[config.mk]
export PLATFORM = ihp-sg13g2
export DESIGN_NAME = ps2_receiver_fifo
export DESIGN_NICKNAME = d
export VERILOG_FILES = /design/src/rtl/ps2_receiver_fifo.sv
export SDC_FILE = /design/constraint.sdc
export NUM_CORES = 1
export LEC_CHECK = 0
export BUFFER_PORTS_ARGS = -buffer_cell sg13g2_buf_4
export CELL_PAD_IN_SITES_DETAIL_PLACEMENT = 1
export CELL_PAD_IN_SITES_GLOBAL_PLACEMENT = 1
export CORE_MARGIN = 30
export CORE_UTILIZATION = 56
export DETAILED_ROUTE_END_ITERATION = 10
export HOLD_SLACK_MARGIN = 0.02
export PLACE_DENSITY_LB_ADDON = 0.1
export REMOVE_ABC_BUFFERS = 1
export SLEW_MARGIN = 20
export SYNTH_ARGS = -nofsm -noshare
export SYNTH_HDL_FRONTEND = slang
export SYNTH_SLANG_ARGS = --single-unit
[constraint.sdc]
create_clock -name Clock_50 -period 2.77 [get_ports Clock_50]
set_input_delay 0 -clock Clock_50 [delete_from_list [all_inputs] [get_ports Clock_50]]
set_output_delay 0 -clock Clock_50 [all_outputs]
set_load 0.005 [all_outputs]
[src/rtl/ps2_receiver_fifo.sv]
// ps2_receiver_fifo
// Receives PS/2 keyboard frames (start, 8 data bits LSB first, odd parity, stop),
// folds E0/F0 prefixes into per-entry extended/make flags, and buffers the
// resulting scan codes in a show-ahead FIFO with sticky error flags.
// Optional feature: define PS2_PARITY_CHECK_EN to enable odd-parity checking;
// without it the parity bit is ignored and parity_error is tied to 0.
module ps2_receiver_fifo #(
  parameter int FIFO_DEPTH     = 8,
  parameter int TIMEOUT_CYCLES = 50000
) (
  input  logic                          Clock_50,
  input  logic                          Resetn,
  input  logic                          PS2_clock,
  input  logic                          PS2_data,
  input  logic                          code_read,
  input  logic                          clear_errors,
  output logic [7:0]                    code_data,
  output logic                          code_make,
  output logic                          code_extended,
  output logic                          code_valid,
  output logic [$clog2(FIFO_DEPTH):0]   fifo_count,
  output logic                          parity_error,
  output logic                          framing_error,
  output logic                          overflow
);

  localparam int PTR_W = $clog2(FIFO_DEPTH);
  localparam int CNT_W = PTR_W + 1;
  localparam int TMR_W = $clog2(TIMEOUT_CYCLES + 1);
  localparam logic [CNT_W-1:0] FULL_CNT = CNT_W'(FIFO_DEPTH);
  localparam logic [TMR_W-1:0] TMO_LAST = TMR_W'(TIMEOUT_CYCLES - 1);

  typedef enum logic [1:0] {
    ST_IDLE,
    ST_DATA,
    ST_PARITY,
    ST_STOP
  } state_t;

  typedef struct packed {
    logic       ext;
    logic       make;
    logic [7:0] code;
  } entry_t;

  // Synchroniser chain and edge-detect copy
  logic clk_meta_q, clk_sync_q, clk_dly_q;
  logic dat_meta_q, dat_sync_q;
  logic sample;

  // Frame receiver state
  state_t           state_q, state_d;
  logic [2:0]       bit_cnt_q, bit_cnt_d;
  logic [7:0]       shift_q, shift_d;
  logic [TMR_W-1:0] timer_q, timer_d;
  logic             ext_q, ext_d;
  logic             brk_q, brk_d;
  logic             push;
  logic             frame_err;
  logic             parity_ok;
`ifdef PS2_PARITY_CHECK_EN
  logic             par_q, par_d;
  logic             par_err;
  logic             parity_error_q, parity_error_d;
`endif

  // FIFO state
  entry_t             mem_q [FIFO_DEPTH];
  logic [PTR_W-1:0]   wr_ptr_q, wr_ptr_d;
  logic [PTR_W-1:0]   rd_ptr_q, rd_ptr_d;
  logic [CNT_W-1:0]   count_q, count_d;
  entry_t             held_q, held_d;
  entry_t             push_entry;
  entry_t             head;
  logic               full;
  logic               pop;
  logic               push_ok;
  logic               ovf_new;
  logic               framing_error_q, framing_error_d;
  logic               overflow_q, overflow_d;

  // Two-flop synchronisers plus one delayed copy of the clock for edge detection
  always_ff @(posedge Clock_50 or negedge Resetn) begin
    if (!Resetn) begin
      clk_meta_q <= 1'b0;
      clk_sync_q <= 1'b0;
      clk_dly_q  <= 1'b0;
      dat_meta_q <= 1'b0;
      dat_sync_q <= 1'b0;
    end else begin
      // NOTE: non-blocking assignments make each flop take its neighbour's old value, forming a true chain.
      clk_meta_q <= PS2_clock;
      clk_sync_q <= clk_meta_q;
      clk_dly_q  <= clk_sync_q;
      dat_meta_q <= PS2_data;
      dat_sync_q <= dat_meta_q;
    end
  end

  assign sample = clk_sync_q & ~clk_dly_q;

`ifdef PS2_PARITY_CHECK_EN
  assign parity_ok = ^{shift_q, par_q};
`else
  assign parity_ok = 1'b1;
`endif

  // Frame FSM: next state, shift register, prefix flags, timeout and push request
  always_comb begin
    // NOTE: every signal gets a default first so no path leaves it unassigned (no latch).
    state_d   = state_q;
    bit_cnt_d = bit_cnt_q;
    shift_d   = shift_q;
    timer_d   = timer_q;
    ext_d     = ext_q;
    brk_d     = brk_q;
    push      = 1'b0;
    frame_err = 1'b0;
`ifdef PS2_PARITY_CHECK_EN
    par_d     = par_q;
    par_err   = 1'b0;
`endif
    if (state_q == ST_IDLE) begin
      timer_d = '0;
      if (sample && !dat_sync_q) begin
        state_d   = ST_DATA;
        bit_cnt_d = 3'd0;
      end
    end else if (sample) begin
      timer_d = '0;
      case (state_q)
        ST_DATA: begin
          shift_d   = {dat_sync_q, shift_q[7:1]};
          bit_cnt_d = bit_cnt_q + 3'd1;
          if (bit_cnt_q == 3'd7) state_d = ST_PARITY;
        end
        ST_PARITY: begin
`ifdef PS2_PARITY_CHECK_EN
          par_d = dat_sync_q;
`endif
          state_d = ST_STOP;
        end
        default: begin
          state_d = ST_IDLE;
          if (!dat_sync_q) begin
            frame_err = 1'b1;
            ext_d     = 1'b0;
            brk_d     = 1'b0;
          end else if (!parity_ok) begin
`ifdef PS2_PARITY_CHECK_EN
            par_err = 1'b1;
`endif
            ext_d   = 1'b0;
            brk_d   = 1'b0;
          end else if (shift_q == 8'hE0) begin
            ext_d = 1'b1;
          end else if (shift_q == 8'hF0) begin
            brk_d = 1'b1;
          end else begin
            push  = 1'b1;
            ext_d = 1'b0;
            brk_d = 1'b0;
          end
        end
      endcase
    end else if (timer_q == TMO_LAST) begin
      // Device went quiet mid-frame: drop the partial frame silently
      state_d = ST_IDLE;
      timer_d = '0;
      ext_d   = 1'b0;
      brk_d   = 1'b0;
    end else begin
      timer_d = timer_q + TMR_W'(1);
    end
  end

  // Receiver state registers
  always_ff @(posedge Clock_50 or negedge Resetn) begin
    if (!Resetn) begin
      state_q   <= ST_IDLE;
      bit_cnt_q <= 3'd0;
      shift_q   <= 8'h00;
      timer_q   <= '0;
      ext_q     <= 1'b0;
      brk_q     <= 1'b0;
`ifdef PS2_PARITY_CHECK_EN
      par_q     <= 1'b0;
`endif
    end else begin
      state_q   <= state_d;
      bit_cnt_q <= bit_cnt_d;
      shift_q   <= shift_d;
      timer_q   <= timer_d;
      ext_q     <= ext_d;
      brk_q     <= brk_d;
`ifdef PS2_PARITY_CHECK_EN
      par_q     <= par_d;
`endif
    end
  end

  assign push_entry = '{ext: ext_q, make: ~brk_q, code: shift_q};

  // FIFO control: pointers, occupancy, last-popped head and sticky flags
  always_comb begin
    full     = (count_q == FULL_CNT);
    pop      = code_read && (count_q != '0);
    push_ok  = push && (!full || pop);
    ovf_new  = push && full && !pop;
    wr_ptr_d = wr_ptr_q + PTR_W'(push_ok);
    rd_ptr_d = rd_ptr_q + PTR_W'(pop);
    count_d  = count_q + CNT_W'(push_ok) - CNT_W'(pop);
    held_d   = pop ? mem_q[rd_ptr_q] : held_q;
    framing_error_d = (framing_error_q && !clear_errors) || frame_err;
    overflow_d      = (overflow_q && !clear_errors) || ovf_new;
`ifdef PS2_PARITY_CHECK_EN
    parity_error_d  = (parity_error_q && !clear_errors) || par_err;
`endif
  end

  // FIFO storage write port
  always_ff @(posedge Clock_50) begin
    // NOTE: storage is not reset; a slot is only ever read after it has been written.
    if (push_ok) mem_q[wr_ptr_q] <= push_entry;
  end

  // FIFO control and error flag registers
  always_ff @(posedge Clock_50 or negedge Resetn) begin
    if (!Resetn) begin
      wr_ptr_q        <= '0;
      rd_ptr_q        <= '0;
      count_q         <= '0;
      held_q          <= '0;
      framing_error_q <= 1'b0;
      overflow_q      <= 1'b0;
`ifdef PS2_PARITY_CHECK_EN
      parity_error_q  <= 1'b0;
`endif
    end else begin
      wr_ptr_q        <= wr_ptr_d;
      rd_ptr_q        <= rd_ptr_d;
      count_q         <= count_d;
      held_q          <= held_d;
      framing_error_q <= framing_error_d;
      overflow_q      <= overflow_d;
`ifdef PS2_PARITY_CHECK_EN
      parity_error_q  <= parity_error_d;
`endif
    end
  end

  // Show-ahead head; when empty, hold the last entry popped (0 after reset)
  assign head          = (count_q != '0) ? mem_q[rd_ptr_q] : held_q;
  assign code_data     = head.code;
  assign code_make     = head.make;
  assign code_extended = head.ext;
  assign code_valid    = (count_q != '0);
  assign fifo_count    = count_q;
  assign framing_error = framing_error_q;
  assign overflow      = overflow_q;
`ifdef PS2_PARITY_CHECK_EN
  assign parity_error  = parity_error_q;
`else
  assign parity_error  = 1'b0;
`endif

endmodule

[ihp-sg13g2_excerpts/config.mk]
# From ihp-sg13g2/config.mk (excerpt)
# A value set with ?= is a default, which the design's own settings replace.
export DONT_USE_CELLS += \
sg13g2_lgcp_1 \
sg13g2_sighold \
sg13g2_slgcp_1 \
sg13g2_dfrbp_2
export MIN_ROUTING_LAYER    ?= Metal2
export MAX_ROUTING_LAYER    ?= Metal5
[ihp-sg13g2_excerpts/tech.lef]
# From ihp-sg13g2/lef/sg13g2_tech.lef (excerpt)
LAYER Metal1
  TYPE ROUTING ;
  DIRECTION HORIZONTAL ;
  PITCH 0.42 ;
  WIDTH 0.16 ;
END Metal1
LAYER Metal2
  TYPE ROUTING ;
  DIRECTION VERTICAL ;
  PITCH 0.48 ;
  WIDTH 0.20 ;
END Metal2
LAYER Metal3
  TYPE ROUTING ;
  DIRECTION HORIZONTAL ;
  PITCH 0.42 ;
  WIDTH 0.20 ;
END Metal3
LAYER Metal4
  TYPE ROUTING ;
  DIRECTION VERTICAL ;
  PITCH 0.48 ;
  WIDTH 0.20 ;
END Metal4
LAYER Metal5
  TYPE ROUTING ;
  DIRECTION HORIZONTAL ;
  PITCH 0.42 ;
  WIDTH 0.20 ;
END Metal5
# From ihp-sg13g2/lef/sg13g2_stdcell.lef (excerpt)
SITE CoreSite
  CLASS CORE ;
  SIZE 0.48 BY 3.78 ;
END CoreSite
[ihp-sg13g2_excerpts/setRC.tcl]
# From ihp-sg13g2/setRC.tcl (excerpt)
# Resistance in kohm and capacitance in pF, per um of wire. Final timing uses extracted values instead.
set_layer_rc -layer Metal2 -resistance 2.53519E-03 -capacitance 1.69121E-04
set_layer_rc -layer Metal3 -resistance 1.54329E-03 -capacitance 1.82832E-04
set_layer_rc -layer Metal4 -resistance 6.31424E-04 -capacitance 1.66454E-04
set_layer_rc -layer Metal5 -resistance 6.84051E-04 -capacitance 8.57431E-05
set_wire_rc -signal -resistance 2.07259E-03 -capacitance 1.73072E-04
set_wire_rc -clock -resistance 2.48603E-03 -capacitance 1.44812E-04
[ihp-sg13g2_excerpts/cells.lib]
/* Excerpt of the cell library that the flow read, with its values unchanged. It holds, for a
   selection of cell families, the type with the most instances after synthesis of run 1. It also
   covers part of the worst setup path after layout of run 1. Some of that path's arcs have their
   delay table, in full. Where several tables fit an arc's edges, the slowest sets its delay; tables
   that set no delay on this path are left out. Everything else is left out. */
/* ihp-sg13g2/lib/sg13g2_stdcell_typ_1p20V_25C.lib */
library (sg13g2_stdcell_typ_1p20V_25C) {
  delay_model : table_lookup;
  capacitive_load_unit (1,pf);
  leakage_power_unit : "1pW";
  time_unit : "1ns";
  voltage_unit : "1V";
  input_threshold_pct_fall : 50;
  input_threshold_pct_rise : 50;
  nom_temperature : 25;
  nom_voltage : 1.2;
  output_threshold_pct_fall : 50;
  output_threshold_pct_rise : 50;
  slew_lower_threshold_pct_fall : 20;
  slew_lower_threshold_pct_rise : 20;
  slew_upper_threshold_pct_fall : 80;
  slew_upper_threshold_pct_rise : 80;
  operating_conditions (sg13g2_stdcell_typ_1p20V_25C) {
    process : 1;
    temperature : 25;
    voltage : 1.2;
  }
  lu_table_template (TIMING_DELAY_7x7ds1) {
    variable_1 : input_net_transition;
    variable_2 : total_output_net_capacitance;
  }
  cell (sg13g2_buf_1) {
    area : 7.2576;
    cell_leakage_power : 110.317;
    pin (X) {
      direction : "output";
      function : "A";
      max_capacitance : 0.3;
      timing () {
        related_pin : "A";
        timing_sense : positive_unate;
        timing_type : combinational;
        cell_rise (TIMING_DELAY_7x7ds1) {
          index_1 ("0.0186, 0.0966, 0.174, 0.3294, 0.6408, 1.263, 2.5074");
          index_2 ("0.001, 0.0234, 0.039, 0.0648, 0.108, 0.18, 0.3");
          values ( \
            "0.0497009, 0.115315, 0.158891, 0.230819, 0.350969, 0.551218, 0.884669", \
            "0.0829743, 0.149228, 0.192875, 0.26469, 0.385024, 0.585176, 0.91895", \
            "0.103788, 0.170779, 0.214343, 0.286279, 0.406452, 0.606907, 0.940268", \
            "0.132908, 0.202704, 0.246186, 0.317797, 0.437829, 0.63809, 0.971759", \
            "0.172056, 0.249008, 0.292117, 0.363637, 0.483223, 0.683356, 1.01661", \
            "0.224761, 0.315172, 0.358203, 0.429152, 0.5489, 0.747993, 1.08054", \
            "0.295565, 0.406667, 0.45348, 0.525325, 0.64542, 0.845755, 1.1786" \
          );
        }
      }
    }
    pin (A) {
      direction : "input";
      capacitance : 0.00226339;
    }
  }
  cell (sg13g2_dfrbpq_1) {
    area : 48.9888;
    cell_leakage_power : 510.516;
    pin (Q) {
      direction : "output";
      function : "IQ";
      max_capacitance : 0.3;
    }
    pin (CLK) {
      direction : "input";
      capacitance : 0.00276968;
    }
    pin (D) {
      direction : "input";
      capacitance : 0.00141962;
    }
    pin (RESET_B) {
      direction : "input";
      capacitance : 0.00508666;
    }
    ff (IQ,IQN) {
      clear : "RESET_B'";
      clocked_on : "CLK";
      next_state : "D";
    }
  }
  cell (sg13g2_mux2_1) {
    area : 18.144;
    cell_leakage_power : 246.339;
    pin (X) {
      direction : "output";
      function : "(!S*A0)+(S*A1)";
      max_capacitance : 0.3;
    }
    pin (A0) {
      direction : "input";
      capacitance : 0.00278055;
    }
    pin (A1) {
      direction : "input";
      capacitance : 0.00288461;
    }
    pin (S) {
      direction : "input";
      capacitance : 0.00505031;
    }
  }
  cell (sg13g2_mux4_1) {
    area : 38.1024;
    pin (X) {
      direction : "output";
      function : "(A0*(!S0*!S1))+(A1*(S0*!S1))+(A2*(!S0*S1))+(A3*(S0*S1))";
      max_capacitance : 0.3;
      timing () {
        related_pin : "S0";
        timing_sense : negative_unate;
        timing_type : combinational;
        when : "(A2 * !A3 * S1)";
        cell_fall (TIMING_DELAY_7x7ds1) {
          index_1 ("0.0186, 0.0966, 0.174, 0.3294, 0.6408, 1.263, 2.5074");
          index_2 ("0.001, 0.0234, 0.039, 0.0648, 0.108, 0.18, 0.3");
          values ( \
            "0.194835, 0.275779, 0.316005, 0.376246, 0.473544, 0.633285, 0.898353", \
            "0.234428, 0.315231, 0.355565, 0.416041, 0.513167, 0.672991, 0.938279", \
            "0.259685, 0.3404, 0.380296, 0.440952, 0.538142, 0.697789, 0.963171", \
            "0.296848, 0.377372, 0.417106, 0.477745, 0.574825, 0.734406, 0.999884", \
            "0.352369, 0.433161, 0.472763, 0.533236, 0.630368, 0.789764, 1.05485", \
            "0.432988, 0.514317, 0.554269, 0.61458, 0.711835, 0.871289, 1.13639", \
            "0.545097, 0.628162, 0.66899, 0.729649, 0.827378, 0.987331, 1.25271" \
          );
        }
      }
    }
    pin (A0) {
      direction : "input";
      capacitance : 0.0027824;
    }
    pin (A1) {
      direction : "input";
      capacitance : 0.00275974;
    }
    pin (A2) {
      direction : "input";
      capacitance : 0.00278105;
    }
    pin (A3) {
      direction : "input";
      capacitance : 0.00284281;
    }
    pin (S0) {
      direction : "input";
      capacitance : 0.00824878;
    }
    pin (S1) {
      direction : "input";
      capacitance : 0.00501805;
    }
  }
}
=== Use of the excerpt's cells after synthesis of run 1 ===
{| class="wikitable"
|+ Cells by type
! cell !! count !! area of all instances (sq um)
|-
| dfrbpq_1 || 138 || 6760.5
|-
| mux2_1 || 112 || 2032.1
|-
| buf_1 || 26 || 188.7
|-
| mux4_1 || 20 || 762.0
|-
| types not in the excerpt (30) || 200 || 2019.4
|-
| all cells || 496 || 11762.8
|}

=== Slew, load and delay along the final worst setup path of run 1 ===
Extracted parasitics: loads include the wires, and delays are computed at the effective capacitance, not at the whole load.

* Path type: register -> output
* Clock arrival at the launching flip-flop: 0.3633 ns

{| class="wikitable"
|+ Arc by arc
! cell !! pins !! transitions !! input wire delay (ns) !! input transition (ns) !! fanout !! load (pF) !! arc delay (ns) !! output arrival (ns)
|-
| dfrbpq_1 || CLK->Q || rise->rise || 0.0000 || 0.0223 || 8 || 0.0859 || 0.3955 || 0.7588
|-
| buf_1 || A->X || rise->rise || 0.0026 || 0.3503 || 8 || 0.1146 || 0.4574 || 1.2188
|-
| mux4_1 || S0->X || rise->fall || 0.0032 || 0.4679 || 1 || 0.0106 || 0.3561 || 1.5782
|-
| mux2_1 || A1->X || fall->fall || 0.0002 || 0.0689 || 2 || 0.0152 || 0.1651 || 1.7435
|-
| mux2_1 || A1->X || fall->fall || 0.0004 || 0.0710 || 1 || 0.0043 || 0.1294 || 1.8733
|-
| buf_4 || A->X || fall->fall || 0.0000 || 0.0391 || 1 || 0.0095 || 0.0782 || 1.9515
|}

* Arrival: 1.9516 ns
* Data required time: 2.7700 ns
* Slack: 0.8184 ns

==> impl_metrics.py, run 1 <==
metrics = {
    "placement": {
        "io_buffers": 22,
        "pre_cts_ws_ns": 1.01,
        "dp.final_hpwl_mm": 14.6,
        "gp_congestion": 0.478,
    },
    "route": {
        "wl_mm": 20.9,
        "drc": 0,
        "metal3WireLength_mm": 8.67,
        "viasPerCell": 6.36,
        "drt_iter0_markers": 185,
        "metal2_length_mm": 11.9,
        "drt-pass1-iter-count": 4,
        "dr_total_vias": 4156,
        "avgRoutedWirePerCell_um": 32.0,
        "metal4WireLength_um": 312,
        "antenna_left": 0,
    },
    "sta": {
        "relSlewSlack": 0.812,
        "final-max-slew-violation-count": 0,
        "finalSetupViolCount": 0,
        "finalSetupTns_ns": 0,
        "fin_crit_ns": 1.95,
        "fin_crit_sh": 0.705,
        "finalHoldViolCount": 0,
        "tightest_slew_ns": 0.472,
        "finClkSkew_ns": 0.00549,
        "worst_slack_ns": 0.818,
        "rsz0062_at_grt": "no",
        "drv_fanout": 1,
        "fmax_mhz": 512,
    },
    "critical_path": {
        "arrival_ns": 1.95,
        "cp-start-kind": "flop",
        "crit_path_max_fanout": 8,
        "endpoint_kind": "output port",
        "crit_type": "reg2out",
        "worstPathRequired_ns": 2.77,
    },
    "floorplan": {
        "dieArea_um2": 42000,
        "die_w_um": 205,
        "num_tap_cells": 0,
        "rows": 38,
        "ioPinCount": 24,
        "die_h_um": 205,
        "core_um2": 20800,
        "start_util": 0.567,
    },
    "logic_synthesis": {
        "avgSynthCellArea_um2": 23.7,
        "synthFlopType": "dfrbpq_1",
        "synth_warnings": 1,
        "synth_cells": 496,
        "synth_top_cell_by_area": "dfrbpq_1",
        "synth_area_leaders": "dfrbpq_1 (57%), mux2_1 (17%), mux4_1 (6.5%)",
        "synth_cell_types": 34,
        "yosysMostFrequentCell": "dfrbpq_1",
        "ys_seq_elements": 138,
        "netlist_area_um2": 11800,
        "synthTopCellsByCount": "dfrbpq_1 (138), mux2_1 (112), buf_1 (26), nand2_1 (24), o21ai_1 (24)",
        "synth_top_area_frac": 0.575,
        "seq_area_frac_synth": 0.575,
    },
    "outcome": {
        "violations": "max-fanout violations",
        "status": "finished, violations left",
    },
    "global_routing": {
        "grt_start_max_net_pins": 17,
        "grtUsagemetal3": 0.103,
        "antenna_found_initial": 0,
        "track_usage": 0.0683,
        "grt_pass1_wl_mm": 32.8,
        "first_global_vias": 4624,
        "metal2_usage": 0.179,
        "overflow": 0,
        "top_usage_layer": "Metal2",
        "metal4_usage": 0,
    },
    "clock_tree": {
        "cts_hold_buf": 5,
        "clk_pin_slew_ns": 0.03,
        "cts_buffers": 49,
        "clk_path_buf_depth": 3,
        "insertion_delay_ns": 0.37,
        "cts_htree_levels": 5,
        "cts_setup_buffers": 0,
        "post_cts_resized": 0,
        "clock_sinks": 138,
        "root_buffer": "buf_8",
        "tritoncts": "done",
    },
    "finish": {
        "syn2layout_area_growth_pct": 20.1,
        "final_layout_size_suffix_gt1_frac": 0.121,
        "final_nets": 651,
        "final_util": 0.681,
        "diodes": 0,
        "n_fill_cell": 1099,
    },
    "power": {
        "net-switching-power_uw": 1270,
        "p_comb_frac": 0.151,
        "peakVddDrop_uv": 14100,
        "p_leak_uw": 0.462,
        "p_int_uw": 5190,
        "totalPowerFinal_uw": 6460,
        "power_frac_clock": 0.379,
        "swShare": 0.196,
        "powerDensity_nw_per_um2": 457,
        "seq_power_share": 0.471,
    },
    "min_path": {
        "hold_class": "in2reg",
    },
    "flow_run": {
        "drv_cap": 0,
    },
}
## power by group through the flow
stage | Combinational, uW | Clock, uW | Sequential, uW
floorplan | 626 | 0 | 3110
detailed placement | 964 | 0 | 3060
finish | 973 | 2450 | 3040
global placement | 943 | 0 | 3050
CTS | 981 | 2460 | 3040
global route | 1040 | 2570 | 3060
## worst max-delay path, stage by stage, from the launching register on
cell and delay [ns]:
dfrbpq_1 0.40, buf_1 0.46, mux4_1 0.36, mux2_1 0.17, mux2_1 0.13, buf_4 0.08
## cells by family (layout without fill, tap and decap cells)
group,after synthesis,count (layout),synth area share
flops,138,138,0.575
simple gates,113,113,0.0901
buf+inv,54,132,0.0413
mux,132,132,0.238
compound gates,35,35,0.0279
other cells,2,81,0.00123
xor+xnor,22,22,0.0271
## path summary, 6_finish.rpt
path,startpoint,endpoint,slack (ns),cells after the start
min,PS2_data,dat_meta_q$_DFF_PN0_,0.12,2
min in group asynchronous,Resetn,clk_sync_q$_DFF_PN0_,0.20,2
min reg2reg,clk_meta_q$_DFF_PN0_,clk_sync_q$_DFF_PN0_,0.19,0
max reg2reg,shift_q[3]$_DFFE_PN0P_,mem_q[0][8]$_DFFE_PP_,0.94,7
max in group asynchronous,Resetn,rd_ptr_q[1]$_DFF_PN0_,1.75,5
max,rd_ptr_q[2]$_DFF_PN0_,code_data[5],0.82,5
## registers in the layout, indices dropped and copies added (netlist names), 2 cells and up
register and flops:
bit_cnt_q 3, wr_ptr_q 3, mem_q 80, rd_ptr_q 3, held_q 10, state_q 2, timer_q 16, fifo_count 4
shift_q 8
## layout by cell type (no fill, tap or decap), types with 16 or more instances in the layout
cell type and instances:
buf_4 22, buf_1 33, nor2_1 23, mux4_1 20
dfrbpq_1 138, inv_1 21, o21ai_1 24, mux2_1 112
nand2_1 24, buf_8 33, tiehi 80, buf_16 16
## stage by stage
stage | cell area (um^2) | std cells | hold slack [ns]
after floorplan | 11900 | 532 | 0.0322
after global placement | 12500 | 589 | 0.0943
after detailed placement | 12500 | 589 | 0.0936
after CTS | 14100 | 653 | 0.0957
after global routing | 14100 | 653 | 0.0955
final | 14100 | 653 | 0.117
## routing by layer
| layer | share of wire | vias to the layer above |
|---|---|---|
| Metal5 | 0 | - |
| Metal1 | - | 2113 |
| Metal4 | 0.015 | 0 |
| Metal2 | 0.57 | 1981 |
| Metal3 | 0.41 | 62 |
## layout make-up
class / count / area (um^2) / share of cell area
tie: 81 / 588 / 0.0416
multi-input combinational: 302 / 4500 / 0.319
timing repair buffer: 62 / 659 / 0.0466
inverter: 11 / 59.9 / 0.00424
clock buffer: 49 / 1500 / 0.106
clock inverter: 10 / 54.4 / 0.00385
sequential: 138 / 6760 / 0.479
Note: power is estimated with default switching activity, not from simulation.
==> run 2, diff against run 1 <==
Settings changed: CORE_UTILIZATION 56 to 52.
Clock period 2.77 ns to 1.8 ns, I/O delays scaled along.
==> impl_metrics.py, run 2 (synthesis gave the netlist of run 1 again) <==
metrics = {
    "global_routing": {
        "track_usage": 0.0615,
        "antenna_found_initial": 0,
        "grt_start_max_net_pins": 17,
        "first_global_vias": 4474,
        "overflow": 0,
        "grt_pass1_wl_mm": 31.6,
    },
    "floorplan": {
        "core_um2": 22100,
        "num_tap_cells": 0,
        "rows": 39,
        "die_h_um": 210,
        "dieArea_um2": 44300,
        "ioPinCount": 24,
        "die_w_um": 210,
        "start_util": 0.533,
    },
    "finish": {
        "largest_register": "mem_q",
        "final_layout_size_suffix_gt1_frac": 0.127,
        "mostFrequentLayoutCell": "dfrbpq_1",
        "top_regs": "mem_q (80), timer_q (16), held_q (10)",
        "largest_reg_flops": 80,
        "final_nets": 660,
        "final_cell_mix": "dfrbpq_1 (138), mux2_1 (112), tiehi (80)",
        "syn2layout_area_growth_pct": 21.0,
        "instances_no_fill": 662,
        "diodes": 0,
        "n_fill_cell": 1193,
    },
    "power": {
        "peakVddDrop_uv": 12000,
        "p_leak_uw": 0.541,
        "powerDensity_nw_per_um2": 699,
    },
    "clock_tree": {
        "root_buffer": "buf_8",
        "tritoncts": "done",
        "clock_sinks": 138,
        "clk_pin_slew_ns": 0.03,
        "insertion_delay_ns": 0.37,
        "clk_path_buf_depth": 3,
        "cts_htree_levels": 5,
        "cts_setup_buffers": 0,
        "cts_buffers": 49,
    },
    "outcome": {
        "status": "finished, violations left",
        "violations": "max-fanout violations",
    },
    "route": {
        "top_layer": "Metal4",
        "viasPerCell": 6.18,
        "dr_total_vias": 4090,
        "metal3WireLength_mm": 8.83,
        "metal2_length_mm": 10.9,
        "antenna_left": 0,
        "drt-pass1-iter-count": 4,
        "drc": 0,
        "avgRoutedWirePerCell_um": 30.1,
        "wl_mm": 19.9,
        "drt_iter0_markers": 135,
        "metal4WireLength_um": 181,
    },
    "critical_path": {
        "max_stage_delay_ns": 0.33,
        "worstPathRequired_ns": 2.05,
        "cp_slowest_cell": "nand4_1",
        "endpoint_kind": "flop",
        "arrival_ns": 1.88,
        "reg2reg_depth": 6,
        "crit_path_max_fanout": 6,
        "crit_type": "reg2reg",
        "worstPathCellList": "nor3_1, nand4_1, nand3_1, or4_1, buf_1, mux2_1",
        "cp-start-kind": "flop",
    },
    "sta": {
        "whs_ns": 0.100,
        "finalSetupViolCount": 0,
        "drv_fanout": 1,
        "finalHoldViolCount": 0,
        "rsz0062_at_grt": "no",
        "finalSetupTns_ns": 0,
        "fin_crit_sh": 0.910,
        "fmax_mhz": 610,
        "tightest_slew_ns": 0.361,
        "relSlewSlack": 0.856,
        "fin_crit_ns": 1.64,
        "finClkSkew_ns": 0.00751,
        "final-max-slew-violation-count": 0,
    },
    "min_path": {
        "whs_path_depth": 2,
        "hold_class": "in2reg",
    },
    "flow_run": {
        "drv_cap": 0,
    },
    "placement": {
        "io_buffers": 22,
        "gp_congestion": 0.476,
        "dp.final_hpwl_mm": 14.3,
        "dp.cells": 598,
    },
}
[run 2: cell count changes in the layout (fill, tap and decap cells not counted)]
cell | before | now
buf_2 | 2 | 4
inv_1 | 21 | 20
buf_8 | 33 | 35
inv_2 | 0 | 1
buf_1 | 33 | 38
[run 2: repair_timing]
item                       CTS  global route
setup endpoints to repair    0             7
hold buffers                 5             0
hold endpoints to repair    13             0
resized for setup            0             1
[run 2: worst max-delay path: cells and delay by family, from the launching register on]
family | cells | cell delay [ns]
and+or+nand+nor | 4 | 0.91
DFF | 1 | 0.19
muxes | 1 | 0.21
buffers and inverters | 1 | 0.21
[run 2: area by class of cell]
class | instances | area, um^2 | share of cell area
flip-flops and latches | 138 | 6760 | 0.475
multi-input cells | 302 | 4500 | 0.316
clock buffers | 49 | 1500 | 0.106
repair buffers | 71 | 760 | 0.0534
tie cells | 81 | 588 | 0.0413
inverters | 11 | 61.7 | 0.00434
clock inverters | 10 | 54.4 | 0.00383
[run 2: metal layers]
metal   GRT usage  vias to the layer above
Metal1          -                     2132
Metal3     0.0973                       32
Metal2      0.155                     1926
Metal5          0                        -
Metal4          0                        0
[run 2: final timing paths]
path,start,endpoint,slack [ns]
min in group asynchronous,Resetn,fifo_count[2]$_DFF_PN0_,0.21
max in group asynchronous,Resetn,held_q[2]$_DFFE_PN0P_,1.02
hold reg to reg,dat_meta_q$_DFF_PN0_,dat_sync_q$_DFF_PN0_,0.19
setup / recovery,shift_q[2]$_DFFE_PN0P_,mem_q[4][9]$_DFFE_PP_,0.16
setup reg to reg,shift_q[2]$_DFFE_PN0P_,mem_q[4][9]$_DFFE_PP_,0.16
hold / removal,PS2_data,dat_meta_q$_DFF_PN0_,0.10
[run 2: power breakdown]
group          total (uW)  switching (uW)  internal (uW)
clock                3750            1110           2650
sequential           4680             225           4450
combinational        1510             596            914
[run 2: metrics by stage]
step | power [uW] | area (um^2) | setup slack [ns] | util
finish | 9940 | 14200 | 0.161 | 0.645
global placement | 6190 | 12600 | 0.290 | 0.570
CTS | 10000 | 14200 | 0.133 | 0.644
detailed placement | 6230 | 12600 | 0.195 | 0.570
floorplan | 5740 | 11900 | 0.350 | -
global route | 10300 | 14200 | 0.0510 | 0.645
==> run 3, diff against run 2 <==
Settings changed: CORE_UTILIZATION 52 to 53, CTS_BUF_LIST set to sg13g2_buf_8, SLEW_MARGIN 20 to 25.
==> impl_metrics.py, run 3 (synthesis gave the netlist of run 1 again) <==
metrics = {
    "global_routing": {
        "overflow": 0,
        "track_usage": 0.0611,
        "grt_start_max_net_pins": 17,
        "first_global_vias": 4600,
        "antenna_found_initial": 0,
        "grt_pass1_wl_mm": 31.1,
    },
    "route": {
        "viasPerCell": 6.14,
        "wl_mm": 19.4,
        "metal4WireLength_um": 151,
        "drt_iter0_markers": 150,
        "metal3WireLength_mm": 7.94,
        "antenna_left": 0,
        "dr_total_vias": 4052,
        "drt-pass1-iter-count": 4,
        "drc": 0,
        "metal2_length_mm": 11.3,
        "avgRoutedWirePerCell_um": 29.4,
        "top_layer": "Metal4",
    },
    "sta": {
        "finalSetupTns_ns": 0,
        "rsz0062_at_grt": "no",
        "fin_crit_sh": 0.872,
        "relSlewSlack": 0.815,
        "drv_fanout": 1,
        "tightest_slew_ns": 0.465,
        "fin_crit_ns": 1.57,
        "final-max-slew-violation-count": 0,
        "fmax_mhz": 637,
        "finClkSkew_ns": 0.00628,
        "finalSetupViolCount": 0,
        "finalHoldViolCount": 0,
    },
    "clock_tree": {
        "clk_path_buf_depth": 3,
        "tritoncts": "done",
        "root_buffer": "buf_8",
        "cts_htree_levels": 5,
        "insertion_delay_ns": 0.31,
        "clock_sinks": 138,
        "post_cts_resized": 0,
        "cts_buffers": 49,
        "clk_pin_slew_ns": 0.03,
    },
    "finish": {
        "instances_no_fill": 660,
        "n_fill_cell": 1222,
        "final_layout_size_suffix_gt1_frac": 0.124,
        "mostFrequentLayoutCell": "dfrbpq_1",
        "syn2layout_area_growth_pct": 17.8,
        "design_area_um2": 13900,
        "largest_reg_flops": 80,
        "top_regs": "mem_q (80), timer_q (16), held_q (10)",
        "multi_input_area_um2": 4500,
        "final_cell_mix": "dfrbpq_1 (138), mux2_1 (112), tiehi (80)",
        "diodes": 0,
        "final_nets": 658,
        "largest_register": "mem_q",
        "regArea_um2": 6760,
    },
    "power": {
        "peakVddDrop_uv": 8560,
        "p_leak_uw": 0.540,
        "powerDensity_nw_per_um2": 661,
        "totalPowerFinal_uw": 9160,
    },
    "critical_path": {
        "worstPathRequired_ns": 1.99,
        "arrival_ns": 1.76,
        "crit_top_cell": "nand3_1",
        "max_stage_delay_ns": 0.29,
        "ff2ff_setup_slack_ns": 0.23,
        "cp_slowest_cell": "nand3_1",
        "worstPathCellList": "nor2_1, nand3_1, nand3_1, or4_1, buf_1, mux2_1",
        "crit_type": "reg2reg",
        "crit_path_max_fanout": 8,
        "cp-start-kind": "flop",
        "endpoint_kind": "flop",
    },
    "placement": {
        "io_buffers": 22,
        "dp.cells": 596,
        "postPlaceCellArea_um2": 12600,
        "gp_congestion": 0.476,
        "dp.final_hpwl_mm": 14.2,
    },
    "outcome": {
        "status": "finished, violations left",
        "violations": "max-fanout violations",
    },
    "floorplan": {
        "ioPinCount": 24,
        "dieArea_um2": 43700,
        "num_tap_cells": 0,
        "die_w_um": 209,
        "core_um2": 21900,
        "rows": 39,
        "die_h_um": 209,
        "start_util": 0.538,
    },
    "flow_run": {
        "drv_cap": 0,
    },
    "min_path": {
        "hold_class": "in2reg",
    },
}
run 3: cell types whose count changed in the layout (fill, tap and decap cells not counted):
cell,previous run,this run
buf_1,38,37
buf_16,16,0
buf_2,4,3
buf_4,22,23
buf_8,35,50
inv_1,20,21
inv_2,1,0
run 3: report_power, final:
group | switching [uW] | internal (uW)
Combinational | 597 | 892
Clock | 1010 | 2000
Sequential | 203 | 4450
Total | 1810 | 7350
run 3: path summary, 6_finish.rpt:
check	from	end	depth (start not counted)
worst min register to register	clk_meta_q$_DFF_PN0_	clk_sync_q$_DFF_PN0_	0
worst max-delay path	fifo_count[0]$_DFF_PN0_	mem_q[4][8]$_DFFE_PP_	6
max in group asynchronous	Resetn	fifo_count[2]$_DFF_PN0_	4
worst min-delay path	PS2_data	dat_meta_q$_DFF_PN0_	2
min in group asynchronous	Resetn	timer_q[10]$_DFF_PN0_	2
worst max register to register	fifo_count[0]$_DFF_PN0_	mem_q[4][8]$_DFFE_PP_	6
run 3: worst max-delay path: cells and delay by family, from the launching register on:
family	cells	cell delay, ns
AND/OR/NAND/NOR	4	0.75
multiplexers	1	0.22
flip-flops	1	0.22
buffers and inverters	1	0.27
run 3: per-stage QoR:
stage               utilization  setup WS [ns]  hold WS, ns
floorplan                     -          0.350       0.0322
global placement          0.575          0.285       0.0925
detailed placement        0.575          0.224       0.0928
CTS                       0.634          0.198        0.143
global route              0.634         0.0999        0.141
finish                    0.634          0.230        0.162
run 3: layer usage:
layer / global-route usage / up-vias
Metal1: - / 2122
Metal2: 0.160 / 1903
Metal3: 0.0914 / 27
Metal4: 0 / 0
Metal5: 0 / -
run 3: layout make-up:
cell class                      instances  area share
Clock buffer                           49      0.0834
Clock inverter                         10     0.00393
Inverter                               11     0.00432
Multi-Input combinational cell        302       0.325
Sequential cell                       138       0.488
Tie cell                               81      0.0424
Timing Repair Buffer                   69      0.0530
run 3: repair_timing:
| item | CTS | global route |
|---|---|---|
| hold endpoints to repair | 12 | 0 |
| setup buffers | 0 | 0 |
| hold buffers | 5 | 0 |
